===== config.mk =====
export PLATFORM = asap7
export DESIGN_NAME = seg_scan_driver
export DESIGN_NICKNAME = d
export VERILOG_FILES = /design/src/rtl/seg_scan_driver.sv
export SDC_FILE = /design/constraint.sdc
export NUM_CORES = 1
export LEC_CHECK = 0
export ABC_AREA = 1
export ABC_CLOCK_PERIOD_IN_PS = 1010
export BUFFER_PORTS_ARGS = -buffer_cell BUFx2_ASAP7_75t_R
export CAP_MARGIN = 10
export CORE_MARGIN = 0.5
export CORE_UTILIZATION = 42
export CORNER = WC
export DETAILED_ROUTE_END_ITERATION = 10
export GPL_ROUTABILITY_DRIVEN = 0
export SKIP_LAST_GASP = 1
export SYNTH_ARGS = -nofsm -noshare
export SYNTH_HDL_FRONTEND = slang
export SYNTH_SLANG_ARGS = --single-unit

===== constraint.sdc =====
# times in ps, capacitances in fF
create_clock -name clk -period 1010 [get_ports clk]
set_input_delay 0 -clock clk [delete_from_list [all_inputs] [get_ports clk]]
set_output_delay 0 -clock clk [all_outputs]
set_load 0.5 [all_outputs]

===== src/rtl/seg_scan_driver.sv =====
// Scanned driver for a 4-digit common-anode seven-segment display (M.SS.T).
// Inputs are snapshotted once per frame; outputs are registered from next-state values.
module seg_scan_driver #(
  parameter int CLK_HZ   = 100_000_000,
  parameter int SCAN_HZ  = 1000,
  parameter int BLINK_HZ = 2
) (
  input  logic       clk,
  input  logic       reset,
  input  logic [3:0] minutes_bcd,
  input  logic [3:0] sec_tens_bcd,
  input  logic [3:0] sec_ones_bcd,
  input  logic [3:0] tenths_bcd,
  input  logic       flash_en,
  output logic [3:0] an,
  output logic [6:0] seg,
  output logic       dp,
  output logic       frame_start
);

  localparam int SCAN_DIV  = CLK_HZ / SCAN_HZ;
  localparam int BLINK_DIV = SCAN_HZ / (2 * BLINK_HZ);
  localparam int PRE_W     = $clog2(SCAN_DIV);
  localparam int BCNT_W    = (BLINK_DIV > 1) ? $clog2(BLINK_DIV) : 1;

  localparam logic [PRE_W-1:0]  PRE_MAX   = PRE_W'(SCAN_DIV - 1);
  localparam logic [BCNT_W-1:0] BLINK_MAX = BCNT_W'(BLINK_DIV - 1);

  logic [PRE_W-1:0]  pre_q, pre_d;
  logic [1:0]        idx_q, idx_d;
  logic [3:0][3:0]   shadow_q, shadow_d;
  logic [BCNT_W-1:0] bcnt_q, bcnt_d;
  logic              phase_q, phase_d;
  logic [3:0]        an_q, an_d;
  logic [6:0]        seg_q, seg_d;
  logic              dp_q, dp_d;
  logic              frame_start_q;
  logic              scan_tick;
  logic              capture;

  function automatic logic [6:0] decode(input logic [3:0] digit);
    case (digit)
      4'd0:    decode = 7'b1000000;
      4'd1:    decode = 7'b1111001;
      4'd2:    decode = 7'b0100100;
      4'd3:    decode = 7'b0110000;
      4'd4:    decode = 7'b0011001;
      4'd5:    decode = 7'b0010010;
      4'd6:    decode = 7'b0000010;
      4'd7:    decode = 7'b1111000;
      4'd8:    decode = 7'b0000000;
      4'd9:    decode = 7'b0010000;
      default: decode = 7'b0111111;
    endcase
  endfunction

  // NOTE: every signal gets its default at the top of always_comb so no path can infer a latch.
  always_comb begin
    scan_tick = (pre_q == PRE_MAX);
    pre_d     = scan_tick ? '0 : pre_q + 1'b1;
    idx_d     = scan_tick ? idx_q + 2'd1 : idx_q;
    capture   = scan_tick && (idx_q == 2'd3);
    shadow_d  = shadow_q;
    bcnt_d    = '0;
    phase_d   = 1'b0;

    // Snapshot on the wrap to digit 0 so a frame never mixes old and new digits.
    if (capture) begin
      shadow_d = {minutes_bcd, sec_tens_bcd, sec_ones_bcd, tenths_bcd};
    end

    if (flash_en) begin
      bcnt_d  = bcnt_q;
      phase_d = phase_q;
      if (scan_tick) begin
        if (bcnt_q == BLINK_MAX) begin
          bcnt_d  = '0;
          phase_d = ~phase_q;
        end else begin
          bcnt_d = bcnt_q + 1'b1;
        end
      end
    end

    // Drive from next-state index and shadow so the registered outputs are never a cycle stale.
    an_d  = phase_d ? 4'b1111 : ~(4'b0001 << idx_d);
    seg_d = decode(shadow_d[idx_d]);
    dp_d  = ~idx_d[0];
  end

  // NOTE: sequential state uses non-blocking assignments only, so all registers update together.
  always_ff @(posedge clk) begin
    if (reset) begin
      pre_q         <= '0;
      idx_q         <= '0;
      shadow_q      <= '0;
      bcnt_q        <= '0;
      phase_q       <= 1'b0;
      an_q          <= 4'b1111;
      seg_q         <= 7'b1111111;
      dp_q          <= 1'b1;
      frame_start_q <= 1'b0;
    end else begin
      pre_q         <= pre_d;
      idx_q         <= idx_d;
      shadow_q      <= shadow_d;
      bcnt_q        <= bcnt_d;
      phase_q       <= phase_d;
      an_q          <= an_d;
      seg_q         <= seg_d;
      dp_q          <= dp_d;
      frame_start_q <= capture;
    end
  end

  assign an          = an_q;
  assign seg         = seg_q;
  assign dp          = dp_q;
  assign frame_start = frame_start_q;

endmodule


==> results of run 1 <==
[power by group]
group | total [uW] | switching (uW) | internal (uW)
sequential | 53.2 | 0.299 | 52.8
combinational | 5.92 | 2.64 | 2.78
clock | 35.3 | 17.8 | 17.5
total | 94.5 | 20.7 | 73.1
[stage by stage]
step           instance area (sq um)  hold slack [ps]  cells
2_1_floorplan                   48.1             20.8    387
3_3_place_gp                    51.7             51.8    484
3_5_place_dp                    51.7             51.3    484
4_1_cts                         55.3             1.58    529
5_1_grt                         55.3             2.20    529
6_report                        55.3             3.38    529
[worst paths after layout]
kind	end	slack [ps]	cells past startpoint
worst max-delay path	seg[1]$_SDFF_PP1_	341	13
worst min-delay path	seg[0]$_SDFF_PP1_	3	4
worst max register to register	seg[1]$_SDFF_PP1_	341	13
worst min register to register	pre_q[2]$_SDFF_PP0_	96	1
[worst register-to-register path: stages, from the launching register on]
cell and delay (ps):
DFFHQNx1 94, INVx1 30, NAND2x1 19, NOR2x1 26, NAND2x2 28, NOR3x1 81, BUFx2 123, AOI21x1 45
OAI21x1 32, AOI21x1 20, NOR2x1 44, NOR2x1 43, OR2x2 44, OAI21x1 17
[state kept, by name, summed over array words and instances, names as in the netlist]
name and count:
bcnt_q 8, an 4, frame_start 1, idx_q 2, shadow_q 16, phase_q 1, pre_q 17, dp 1
seg 7
[area by class of cell]
type,instances,area share (%)
clock buffers,14,2.48
inverters,68,5.64
multi-input cells,248,49.3
flip-flops and latches,57,30.1
well taps,78,4.11
repair buffers,64,8.44
[layer usage]
| layer | vias up | part of all wire, % |
|---|---|---|
| M2 | 1779 | 41 |
| M4 | 25 | 4.9 |
| M5 | 0 | 2.3 |
| M3 | 99 | 52 |
| M7 | - | 0 |
| M6 | 0 | 0 |
| M1 | 1374 | - |
[logic make-up (layout without fill, tap and decap cells)]
| logic type | after synthesis | after routing |
|---|---|---|
| flops | 57 | 57 |
| buf+inv | 82 | 146 |
| simple gates | 148 | 148 |
| compound gates | 100 | 100 |
[cell usage in the layout, fill, tap and decap left out, types with 8 or more instances in the layout]
cell / n
AND3x1: 22
NAND2x2: 8
OAI21x1: 31
BUFx2: 67
INVx1: 63
OA21x2: 16
AOI21x1: 40
NAND3x1: 13
AO21x1: 10
NAND2x1: 37
BUFx4: 9
DFFHQNx1: 57
NOR2x1: 31
==> summary.md, run 1 <==
| Metric | Value |
|---|---|
| DRC viols | 0 |
| Synth cell count leaders | 63 x INVx1, 57 x DFFHQNx1, 40 x AOI21x1, 37 x NAND2x1 |
| Starting Density | 43.0% |
| Period minus WS final | 669 ps |
| Fillers | 632 |
| Crit-path most repeated cell | NOR2x1 |
| Final ANT Viol Nets | 0 |
| Post-synth net total | 406 |
| Worst-path cell chain | INVx1 -> NAND2x1 -> NOR2x1 -> NAND2x2 -> NOR3x1 -> BUFx2 -> AOI21x1 -> OAI21x1 -> AOI21x1 -> NOR2x1 -> NOR2x1 -> OR2x2 -> OAI21x1 |
| Predominant post-synthesis flop cell | DFFHQNx1 |
| Status | complete, no violations |
| Post-synth top area share | 34.5% |
| Pin count of the biggest net entering global routing | 31 |
| DR pass1 iterations | 3 |
| Initial DRC Count | 66 |
| Max Root-Sink Buffers | 2 |
| Final Hold Vio Count | 0 |
| DR WL M3 | 431 microns |
| Slowest cell on crit path | BUFx2 |
| Post-Synthesis Cells | 387 |
| CTS H-Tree Depth | 3 |
| Drt wl/cell | 1.57 microns |
| Nets | 467 |
| CP Launch Point | pre_q[16]$_SDFF_PP0_ |
| Largest family of logic cells by synthesized area | simple AND/OR/NAND/NOR gates |
| XOR/XNOR Fraction of Synth Area | 0% |
| Global route overflow | 0 |
| Vias in the first global route | 3282 |
| Max Cap Viol | 0 |
| Top-count cell post-synth | INVx1 |
| Period utilization | 66.2% |
| Die area | 137 sq um |
| Leakage power | 0.673 uW |
| Area grow syn2layout | 14.8% |
| Crit end category | register |
| Yosys cell types | 30 |
| Ports | 32 |
| Root Buffer | BUFx4 |
| Simple-Gate Fraction of Synth Area | 33.3% |
| Post-synthesis adder-cell area fraction | 0% |
| Crit path kind | reg -> reg |
| Post-cts resize count | 0 |
| Via Count | 3277 |
| Core area | 112 sq um |
| Final setup vio count | 0 |
| Ant. Diodes | 0 |
| Flops & latches, synth | 57 |
| Max Fclk | 1.50 GHz |
| DPL Wire Length | 603 microns |
| Synth area leader | DFFHQNx1 |
| DR vias/cell | 6.19 |
| Total track usage | 8.23% |
| Grt M3 use | 17.2% |
| Worst-skew pair later-pin latency | 89 ps |
| Slew headroom | 20.9% |
| Netlist Area Pre-Place | 48.1 sq um |
| RSZ-0062 raised after global routing | false |
| Syn. warnings | 1 |
| DR WL M4 | 41 microns |
| PwrDens | 1710 nW/um^2 |
| Die width | 11.7 microns |
| Post-synthesis compound-gate area fraction | 23.3% |
| Multi-input gate area | 27.2 sq um |
| Max stage delay on crit path | 122 ps |
| Share of layout cells above drive strength 1 | 29.5% |
| CP max FO | 17 |
| M2 usage | 18.0% |
| Clock Skews | 6.63 ps |
| Storage cell area | 16.6 sq um |
| # rows | 39 |
| Synth Area per Inst | 0.124 sq um |
| Seq/Total Area, Yosys | 34.5% |
| TritonCTS clock tree | built |
| CP arrival | 735 ps |
| Family with the most delay on the worst path | simple AND/OR/NAND/NOR gates |
| Worst-path clk slew | 29 ps |
| Final WS setup | 341 ps |
| Worst Path Buf+Inv | 2 |
| Routed wire length | 830 microns |
| Power Total | 94.5 uW |
| Worst slew pin tran | 253 ps |
| Worst setup SP type | register |
| First-pass GRT wire length | 1440 microns |
| VDD IR max | 990 uV |
| Hold Buf Count CTS | 31 |
| Startpoint of the worst hold path | reset |
| CP Data Required Time | 1077 ps |
| Clk sinks | 57 |
| Ys async rst share | 0% |
| Hold Path Class | in -> reg |
| PortBufs | 31 |
| Core Util, Final | 49.4% |
| Grt M4 use | 2.15% |
| Synth area leaders | DFFHQNx1 35%, AOI21x1 9.7%, OAI21x1 7.5% |
| Worst r2r src | pre_q[16]$_SDFF_PP0_ |
| TNS Setup | 0 ps |
| Num CTS Buffers | 9 |
| Dpl ws | 343 ps |
| Die Height | 11.7 microns |
| Post-CTS setup buffers | 0 |
| M2 WL | 338 microns |
| Global route hottest layer | M2 |
| Max-slew violations | 0 |
(Power assumes the default switching activity.)
==> inputs of run 2 (changes only) <==
ABC_CLOCK_PERIOD_IN_PS = 540   (was 1010)
clock period = 540 ps   (was 1010 ps; I/O delays follow)
==> run 2 against run 1 <==
The flow now finishes with violations (setup timing). Global-route usage increased by 0.42 points. Sequential share of layout area decreased by 3.8 points. Sequential cell count unchanged. Cell area increased by 15%. Maximum frequency increased by 23%. Clock-buffer cell count unchanged. Non-clock buffer count increased by 75. Utilization increased by 7.2 points.
==> summary.md, run 2 (synthesized netlist as in run 1, its figures left out) <==
| Metric | Value |
|---|---|
| Power Total | 205 uW (was 94.5 uW) |
| Final ANT Viol Nets | 0 (unchanged) |
| Global route overflow | 0 (unchanged) |
| PortBufs | 31 (unchanged) |
| Die width | 11.7 microns (unchanged) |
| Drt wl/cell | 1.48 microns (was 1.57 microns) |
| Largest reg by FF count | pre_q (unchanged) |
| Clock Skews | 5.71 ps (was 6.63 ps) |
| CTS H-Tree Depth | 3 (unchanged) |
| Grt M4 use | 2.21% (was 2.15%) |
| RSZ-0062 raised after global routing | true (was false) |
| Cell-internal power | 161 uW (was 73.1 uW) |
| Worst slew pin tran | 119 ps (was 253 ps) |
| Placed cells | 534 (was 484) |
| Pin count of the biggest net entering global routing | 23 (was 31) |
| Via Count | 3558 (was 3277) |
| Ports | 32 (unchanged) |
| Worst-skew pair later-pin latency | 89 ps (about the same) |
| VDD IR max | 2330 uV (was 990 uV) |
| Commonest non-fill, non-tap cell in the layout | BUFx2 (unchanged) |
| Period utilization | 100% (was 66.2%) |
| M2 usage | 20.9% (was 18.0%) |
| Max-slew violations | 0 (unchanged) |
| Final WS setup | -1.62 ps (was 341 ps) |
| Part of the power in registers | 48.4% (was 56.3%) |
| Net Sw Frac | 21.2% (was 21.9%) |
| Failing checks | setup timing |
| DR vias/cell | 5.86 (was 6.19) |
| Worst-path cell chain | INVx1 -> NAND2x1 -> NOR2x1 -> NAND2x2 -> NOR2x1 -> NAND2x2 -> INVx3 -> NAND2x2 -> NAND2x2 -> INVx6 -> BUFx6f -> OAI21x1 -> NAND2x2 -> INVx1 -> NAND2x1 -> AO21x1 (was INVx1 -> NAND2x1 -> NOR2x1 -> NAND2x2 -> NOR3x1 -> BUFx2 -> AOI21x1 -> OAI21x1 -> AOI21x1 -> NOR2x1 -> NOR2x1 -> OR2x2 -> OAI21x1) |
| Core Util, Final | 56.6% (was 49.4%) |
| PwrDens | 3230 nW/um^2 (was 1710 nW/um^2) |
| Crit path kind | reg -> reg (unchanged) |
| Most frequent cells in the layout | 109 x BUFx2, 63 x INVx1, 57 x DFFHQNx1 (was 67 x BUFx2, 63 x INVx1, 57 x DFFHQNx1) |
| DPL Wire Length | 657 microns (was 603 microns) |
| Share of layout cells above drive strength 1 | 41.0% (was 29.5%) |
| Final setup vio count | 2 (was 0) |
| Fillers | 590 (was 632) |
| Max reg flops | 17 (unchanged) |
| Die area | 137 sq um (unchanged) |
| Initial DRC Count | 56 (was 66) |
| DRC viols | 0 (unchanged) |
| Slowest cell on crit path | DFFHQNx1 (was BUFx2) |
| Nets | 543 (was 467) |
| Worst-path clk slew | 32 ps (was 29 ps) |
| DR pass1 iterations | 4 (was 3) |
| Crit end category | register (unchanged) |
| Post-route insts no fill | 607 (was 529) |
| NetSw | 43.4 uW (was 20.7 uW) |
| TritonCTS clock tree | built (unchanged) |
| Die Height | 11.7 microns (unchanged) |
| Ant. Diodes | 0 (unchanged) |
| Clk sinks | 57 (unchanged) |
| CP Data Required Time | 609 ps (was 1077 ps) |
| Worst setup SP type | register (unchanged) |
| Crit-path most repeated cell | NAND2x2 (was NOR2x1) |
| Max stage delay on crit path | 83 ps (was 122 ps) |
| Slew headroom | 62.7% (was 20.9%) |
| Max Cap Viol | 0 (unchanged) |
| Hold Path Class | in -> reg (unchanged) |
| Routed wire length | 899 microns (was 830 microns) |
| Grt M3 use | 17.0% (was 17.2%) |
| First-pass GRT wire length | 1530 microns (was 1440 microns) |
| Root Buffer | BUFx4 (unchanged) |
| Num CTS Buffers | 9 (unchanged) |
| Max Fclk | 1.85 GHz (was 1.50 GHz) |
| Vias in the first global route | 3463 (was 3282) |
| Starting Density | 43.0% (unchanged) |
| Total track usage | 8.65% (was 8.23%) |
| Leakage power | 0.903 uW (was 0.673 uW) |
| Status | finished, violations left (was complete, no violations) |
| TNS Setup | -2.89 ps (was 0 ps) |
| Final Hold Vio Count | 0 (unchanged) |
| Combinational fraction of design power | 5.7% (was 6.3%) |
| CP max FO | 6 (was 17) |
| Dpl ws | -19.4 ps (was 343 ps) |
| Area grow syn2layout | 31.6% (was 14.8%) |
| Largest registers | pre_q x17, shadow_q x16, bcnt_q x8 (unchanged) |
| Max Root-Sink Buffers | 2 (unchanged) |
| # rows | 39 (unchanged) |
| Clock share of power | 45.9% (was 37.4%) |
| Period minus WS final | 542 ps (was 669 ps) |
| Global route hottest layer | M2 (unchanged) |
| CP arrival | 611 ps (was 735 ps) |
| Core area | 112 sq um (unchanged) |
-- run 2: worst paths after layout --
check                    startpoint                      end  slack, ps  cells past startpoint
max            pre_q[16]$_SDFF_PP0_        seg[4]$_SDFF_PP1_         -2                     16
min                 sec_tens_bcd[2]  shadow_q[10]$_SDFF_PP0_          7                      5
max reg2reg    pre_q[16]$_SDFF_PP0_        seg[4]$_SDFF_PP1_         -2                     16
min reg2reg  bcnt_q[1]$_SDFFE_PP0P_   bcnt_q[1]$_SDFFE_PP0P_         98                      1
-- run 2: per-stage QoR --
step	hold slack (ps)	area [sq um]
6_report	6.59	63.4
5_1_grt	2.28	63.4
4_1_cts	4.57	61.3
3_5_place_dp	51.2	55.9
3_3_place_gp	50.8	55.9
2_1_floorplan	20.8	48.2
-- run 2: timing repair --
action                                  CTS  global route
setup buffers                             9            17
cloned                                    1             0
pin swaps                                15            22
endpoints found under the hold margin    30             0
gates resized for setup                   6            11
hold buffers                             31             0
endpoints found under the setup margin   14            13
-- run 2: critical path: cells and delay by family, from the launching register on --
family                 cells  cell delay, ps
AND/OR/NAND/NOR            9             249
AO/OA/AOI/OAI              2              49
flip-flops                 1              83
buffers and inverters      5             136
-- run 2: area by class of cell --
type | instances | area (sq um) | share of cell area (%)
Clock inverter | 2 | 0.146 | 0.230
Tap cell | 78 | 2.27 | 3.59
Multi-Input combinational cell | 249 | 27.8 | 43.8
Inverter | 68 | 3.13 | 4.95
Clock buffer | 14 | 2.00 | 3.15
Timing Repair Buffer | 139 | 11.4 | 18.0
Sequential cell | 57 | 16.6 | 26.2
-- run 2: power groups by stage --
stage / combinational [uW] / sequential, uW / clock (uW)
6_report: 11.6 / 99.2 / 94.1
5_1_grt: 12.3 / 99.2 / 99.2
4_1_cts: 11.4 / 99.2 / 95.5
3_5_place_dp: 8.80 / 103 / 0
3_3_place_gp: 8.81 / 103 / 0
2_1_floorplan: 4.76 / 103 / 0
-- run 2: routing by layer --
metal / wire length, microns / vias up / share of wire [%]
M7: 0 / - / 0
M6: 0 / 0 / 0
M5: 14 / 0 / 1.6
M4: 51 / 27 / 5.7
M3: 445 / 124 / 49
M2: 387 / 1878 / 43
M1: - / 1529 / -
==> inputs of run 3 (changes only) <==
TNS_END_PERCENT = 5   (was unset)
==> run 3 against run 2 <==
The run still ends with setup timing unresolved. Cell area fell by 3.7%. Utilization fell by 2.1 points. Maximum frequency rose by 0.18%. Register-to-register slack barely moved. Sequential power barely moved. Critical path type unchanged. Largest power group unchanged.
==> summary.md, run 3 (synthesized netlist as in run 1, its figures left out) <==
| Metric | Value |
|---|---|
| Status | finished, violations left (unchanged) |
| Failing checks | setup timing (unchanged) |
| Worst setup SP type | register (unchanged) |
| Crit end category | register (unchanged) |
| Worst-path clk slew | 32 ps (about the same) |
| CTS H-Tree Depth | 3 (unchanged) |
| Routed wire length | 870 microns (was 899 microns) |
| Final Hold Vio Count | 0 (unchanged) |
| Final WS setup | -0.642 ps (was -1.62 ps) |
| DR vias/cell | 5.90 (was 5.86) |
| Clk sinks | 57 (unchanged) |
| Pin count of the biggest net entering global routing | 24 (was 23) |
| Clock share of power | 43.7% (was 45.9%) |
| Starting Density | 43.0% (unchanged) |
| Worst slew pin tran | 122 ps (was 119 ps) |
| DRC viols | 0 (unchanged) |
| Initial DRC Count | 41 (was 56) |
| VDD IR max | 1830 uV (was 2330 uV) |
| Period minus WS final | 541 ps (was 542 ps) |
| CP arrival | 607 ps (was 611 ps) |
| Via Count | 3484 (was 3558) |
| NetSw | 43.0 uW (was 43.4 uW) |
| Final setup vio count | 1 (was 2) |
| CP Data Required Time | 607 ps (was 609 ps) |
| Hold Path Class | in -> reg (unchanged) |
| Die width | 11.7 microns (unchanged) |
| RSZ-0062 raised after global routing | true (unchanged) |
| Worst-path cell chain | NOR2x2 -> NAND3x2 -> NOR2x2 -> BUFx6f -> NAND3x2 -> BUFx6f -> NOR2x1 -> OAI21x1 -> AOI21x1 -> NOR2x1 -> NOR2x1 -> OR2x2 -> OAI21x1 (was INVx1 -> NAND2x1 -> NOR2x1 -> NAND2x2 -> NOR2x1 -> NAND2x2 -> INVx3 -> NAND2x2 -> NAND2x2 -> INVx6 -> BUFx6f -> OAI21x1 -> NAND2x2 -> INVx1 -> NAND2x1 -> AO21x1) |
| Max Root-Sink Buffers | 2 (unchanged) |
| Slowest cell on crit path | DFFHQNx1 (unchanged) |
| Global route overflow | 0 (unchanged) |
| PwrDens | 3220 nW/um^2 (was 3230 nW/um^2) |
| Cell-internal power | 153 uW (was 161 uW) |
| Max stage delay on crit path | 96 ps (was 83 ps) |
| Largest reg by FF count | pre_q (unchanged) |
| Die Height | 11.7 microns (unchanged) |
| Part of the power in registers | 50.5% (was 48.4%) |
| Vias in the first global route | 3333 (was 3463) |
| Crit-path most repeated cell | NOR2x1 (was NAND2x2) |
| Max-slew violations | 0 (unchanged) |
| Nets | 527 (was 543) |
| Worst-skew pair later-pin latency | 90 ps (was 89 ps) |
| Combinational fraction of design power | 5.8% (was 5.7%) |
| Leakage power | 0.832 uW (was 0.903 uW) |
| First-pass GRT wire length | 1480 microns (was 1530 microns) |
| PortBufs | 31 (unchanged) |
| Share of layout cells above drive strength 1 | 38.0% (was 41.0%) |
| CP max FO | 8 (was 6) |
| Most frequent cells in the layout | 109 x BUFx2, 63 x INVx1, 57 x DFFHQNx1 (unchanged) |
| Root Buffer | BUFx4 (unchanged) |
| Max reg flops | 17 (unchanged) |
| Clock Skews | 5.96 ps (was 5.71 ps) |
| Total track usage | 8.44% (was 8.65%) |
| Core area | 112 sq um (unchanged) |
| Max Fclk | 1.85 GHz (about the same) |
| Storage cell area | 16.6 sq um (unchanged) |
| Die area | 137 sq um (unchanged) |
| Net Sw Frac | 21.9% (was 21.2%) |
| Final hold slack | 1.16 ps (was 6.59 ps) |
| TritonCTS clock tree | built (unchanged) |
| # rows | 39 (unchanged) |
| Period utilization | 100% (about the same) |
| Drt wl/cell | 1.47 microns (was 1.48 microns) |
| Multi-input gate area | 27.4 sq um (was 27.8 sq um) |
| DR pass1 iterations | 4 (unchanged) |
| Final ANT Viol Nets | 0 (unchanged) |
| Area grow syn2layout | 26.8% (was 31.6%) |
| Fillers | 612 (was 590) |
| Ports | 32 (unchanged) |
| Commonest non-fill, non-tap cell in the layout | BUFx2 (unchanged) |
| Max Cap Viol | 0 (unchanged) |
| Largest registers | pre_q x17, shadow_q x16, bcnt_q x8 (unchanged) |
| Slew headroom | 62.0% (was 62.7%) |
| Num CTS Buffers | 9 (unchanged) |
| DPL Wire Length | 658 microns (was 657 microns) |
| Crit path kind | reg -> reg (unchanged) |
| Ant. Diodes | 0 (unchanged) |
| Dpl ws | -25.5 ps (was -19.4 ps) |
run 3: metal layers:
metal  share of wire [%]  wire length (microns)  up-vias  track usage, %
M7                     0                      0        -               0
M6                     0                      0        0               0
M5                   2.1                     18        0            2.86
M4                   5.6                     49       30            1.65
M3                    50                    436      117            16.5
M2                    42                    365     1840            20.3
M1                     -                      -     1497               -
run 3: final cells by class:
cell class                 count  share of cell area [%]
timing repair buffer         123                    15.9
tap                           78                    3.72
clock buffer                  14                    2.89
sequential                    57                    27.2
clock inverter                 2                   0.287
inverter                      68                    5.11
multi-input combinational    249                    44.8
run 3: critical path, delay by kind of cell, from the launching register on:
family	cells	cell delay, ps
AOI/OAI and AO/OA	3	60
buffers and inverters	2	81
and+or+nand+nor	8	274
DFF	1	96
run 3: repair_timing:
action                                  in CTS  in global routing
endpoints found under the hold margin       29                  2
resized for setup                            7                  0
pin swaps                                    9                  0
gates cloned                                 1                  0
hold buffers                                28                  2
endpoints found under the setup margin       9                 15
setup buffers                                6                  0
run 3: worst paths after layout:
| path | from | cells after the start | to | slack [ps] |
|---|---|---|---|---|
| worst max register to register | pre_q[0]$_SDFF_PP0_ | 13 | seg[1]$_SDFF_PP1_ | -0.6 |
| worst min register to register | pre_q[2]$_SDFF_PP0_ | 1 | pre_q[2]$_SDFF_PP0_ | 95 |
| worst min-delay path | reset | 4 | shadow_q[15]$_SDFF_PP0_ | 1 |
| worst max-delay path | pre_q[0]$_SDFF_PP0_ | 13 | seg[1]$_SDFF_PP1_ | -0.6 |
run 3: power groups by stage:
stage / Combinational [uW] / Sequential, uW / Clock, uW
floorplan: 4.76 / 103 / 0
global placement: 8.87 / 103 / 0
detailed placement: 8.89 / 103 / 0
CTS: 11.4 / 99.2 / 86.9
global route: 12.1 / 99.2 / 91.0
finish: 11.5 / 99.2 / 85.7
run 3: metrics by stage:
step | std cells | utilization [%] | TNS, ps | cell area (sq um) | power, uW
floorplan | 387 | - | -104 | 48.1 | 108
global placement | 538 | 50.1 | -76.5 | 56.1 | 112
detailed placement | 538 | 50.1 | -112 | 56.1 | 112
CTS | 589 | 54.4 | -5.12 | 60.9 | 198
global route | 591 | 54.5 | -260 | 61.1 | 202
finish | 591 | 54.5 | -0.642 | 61.1 | 196
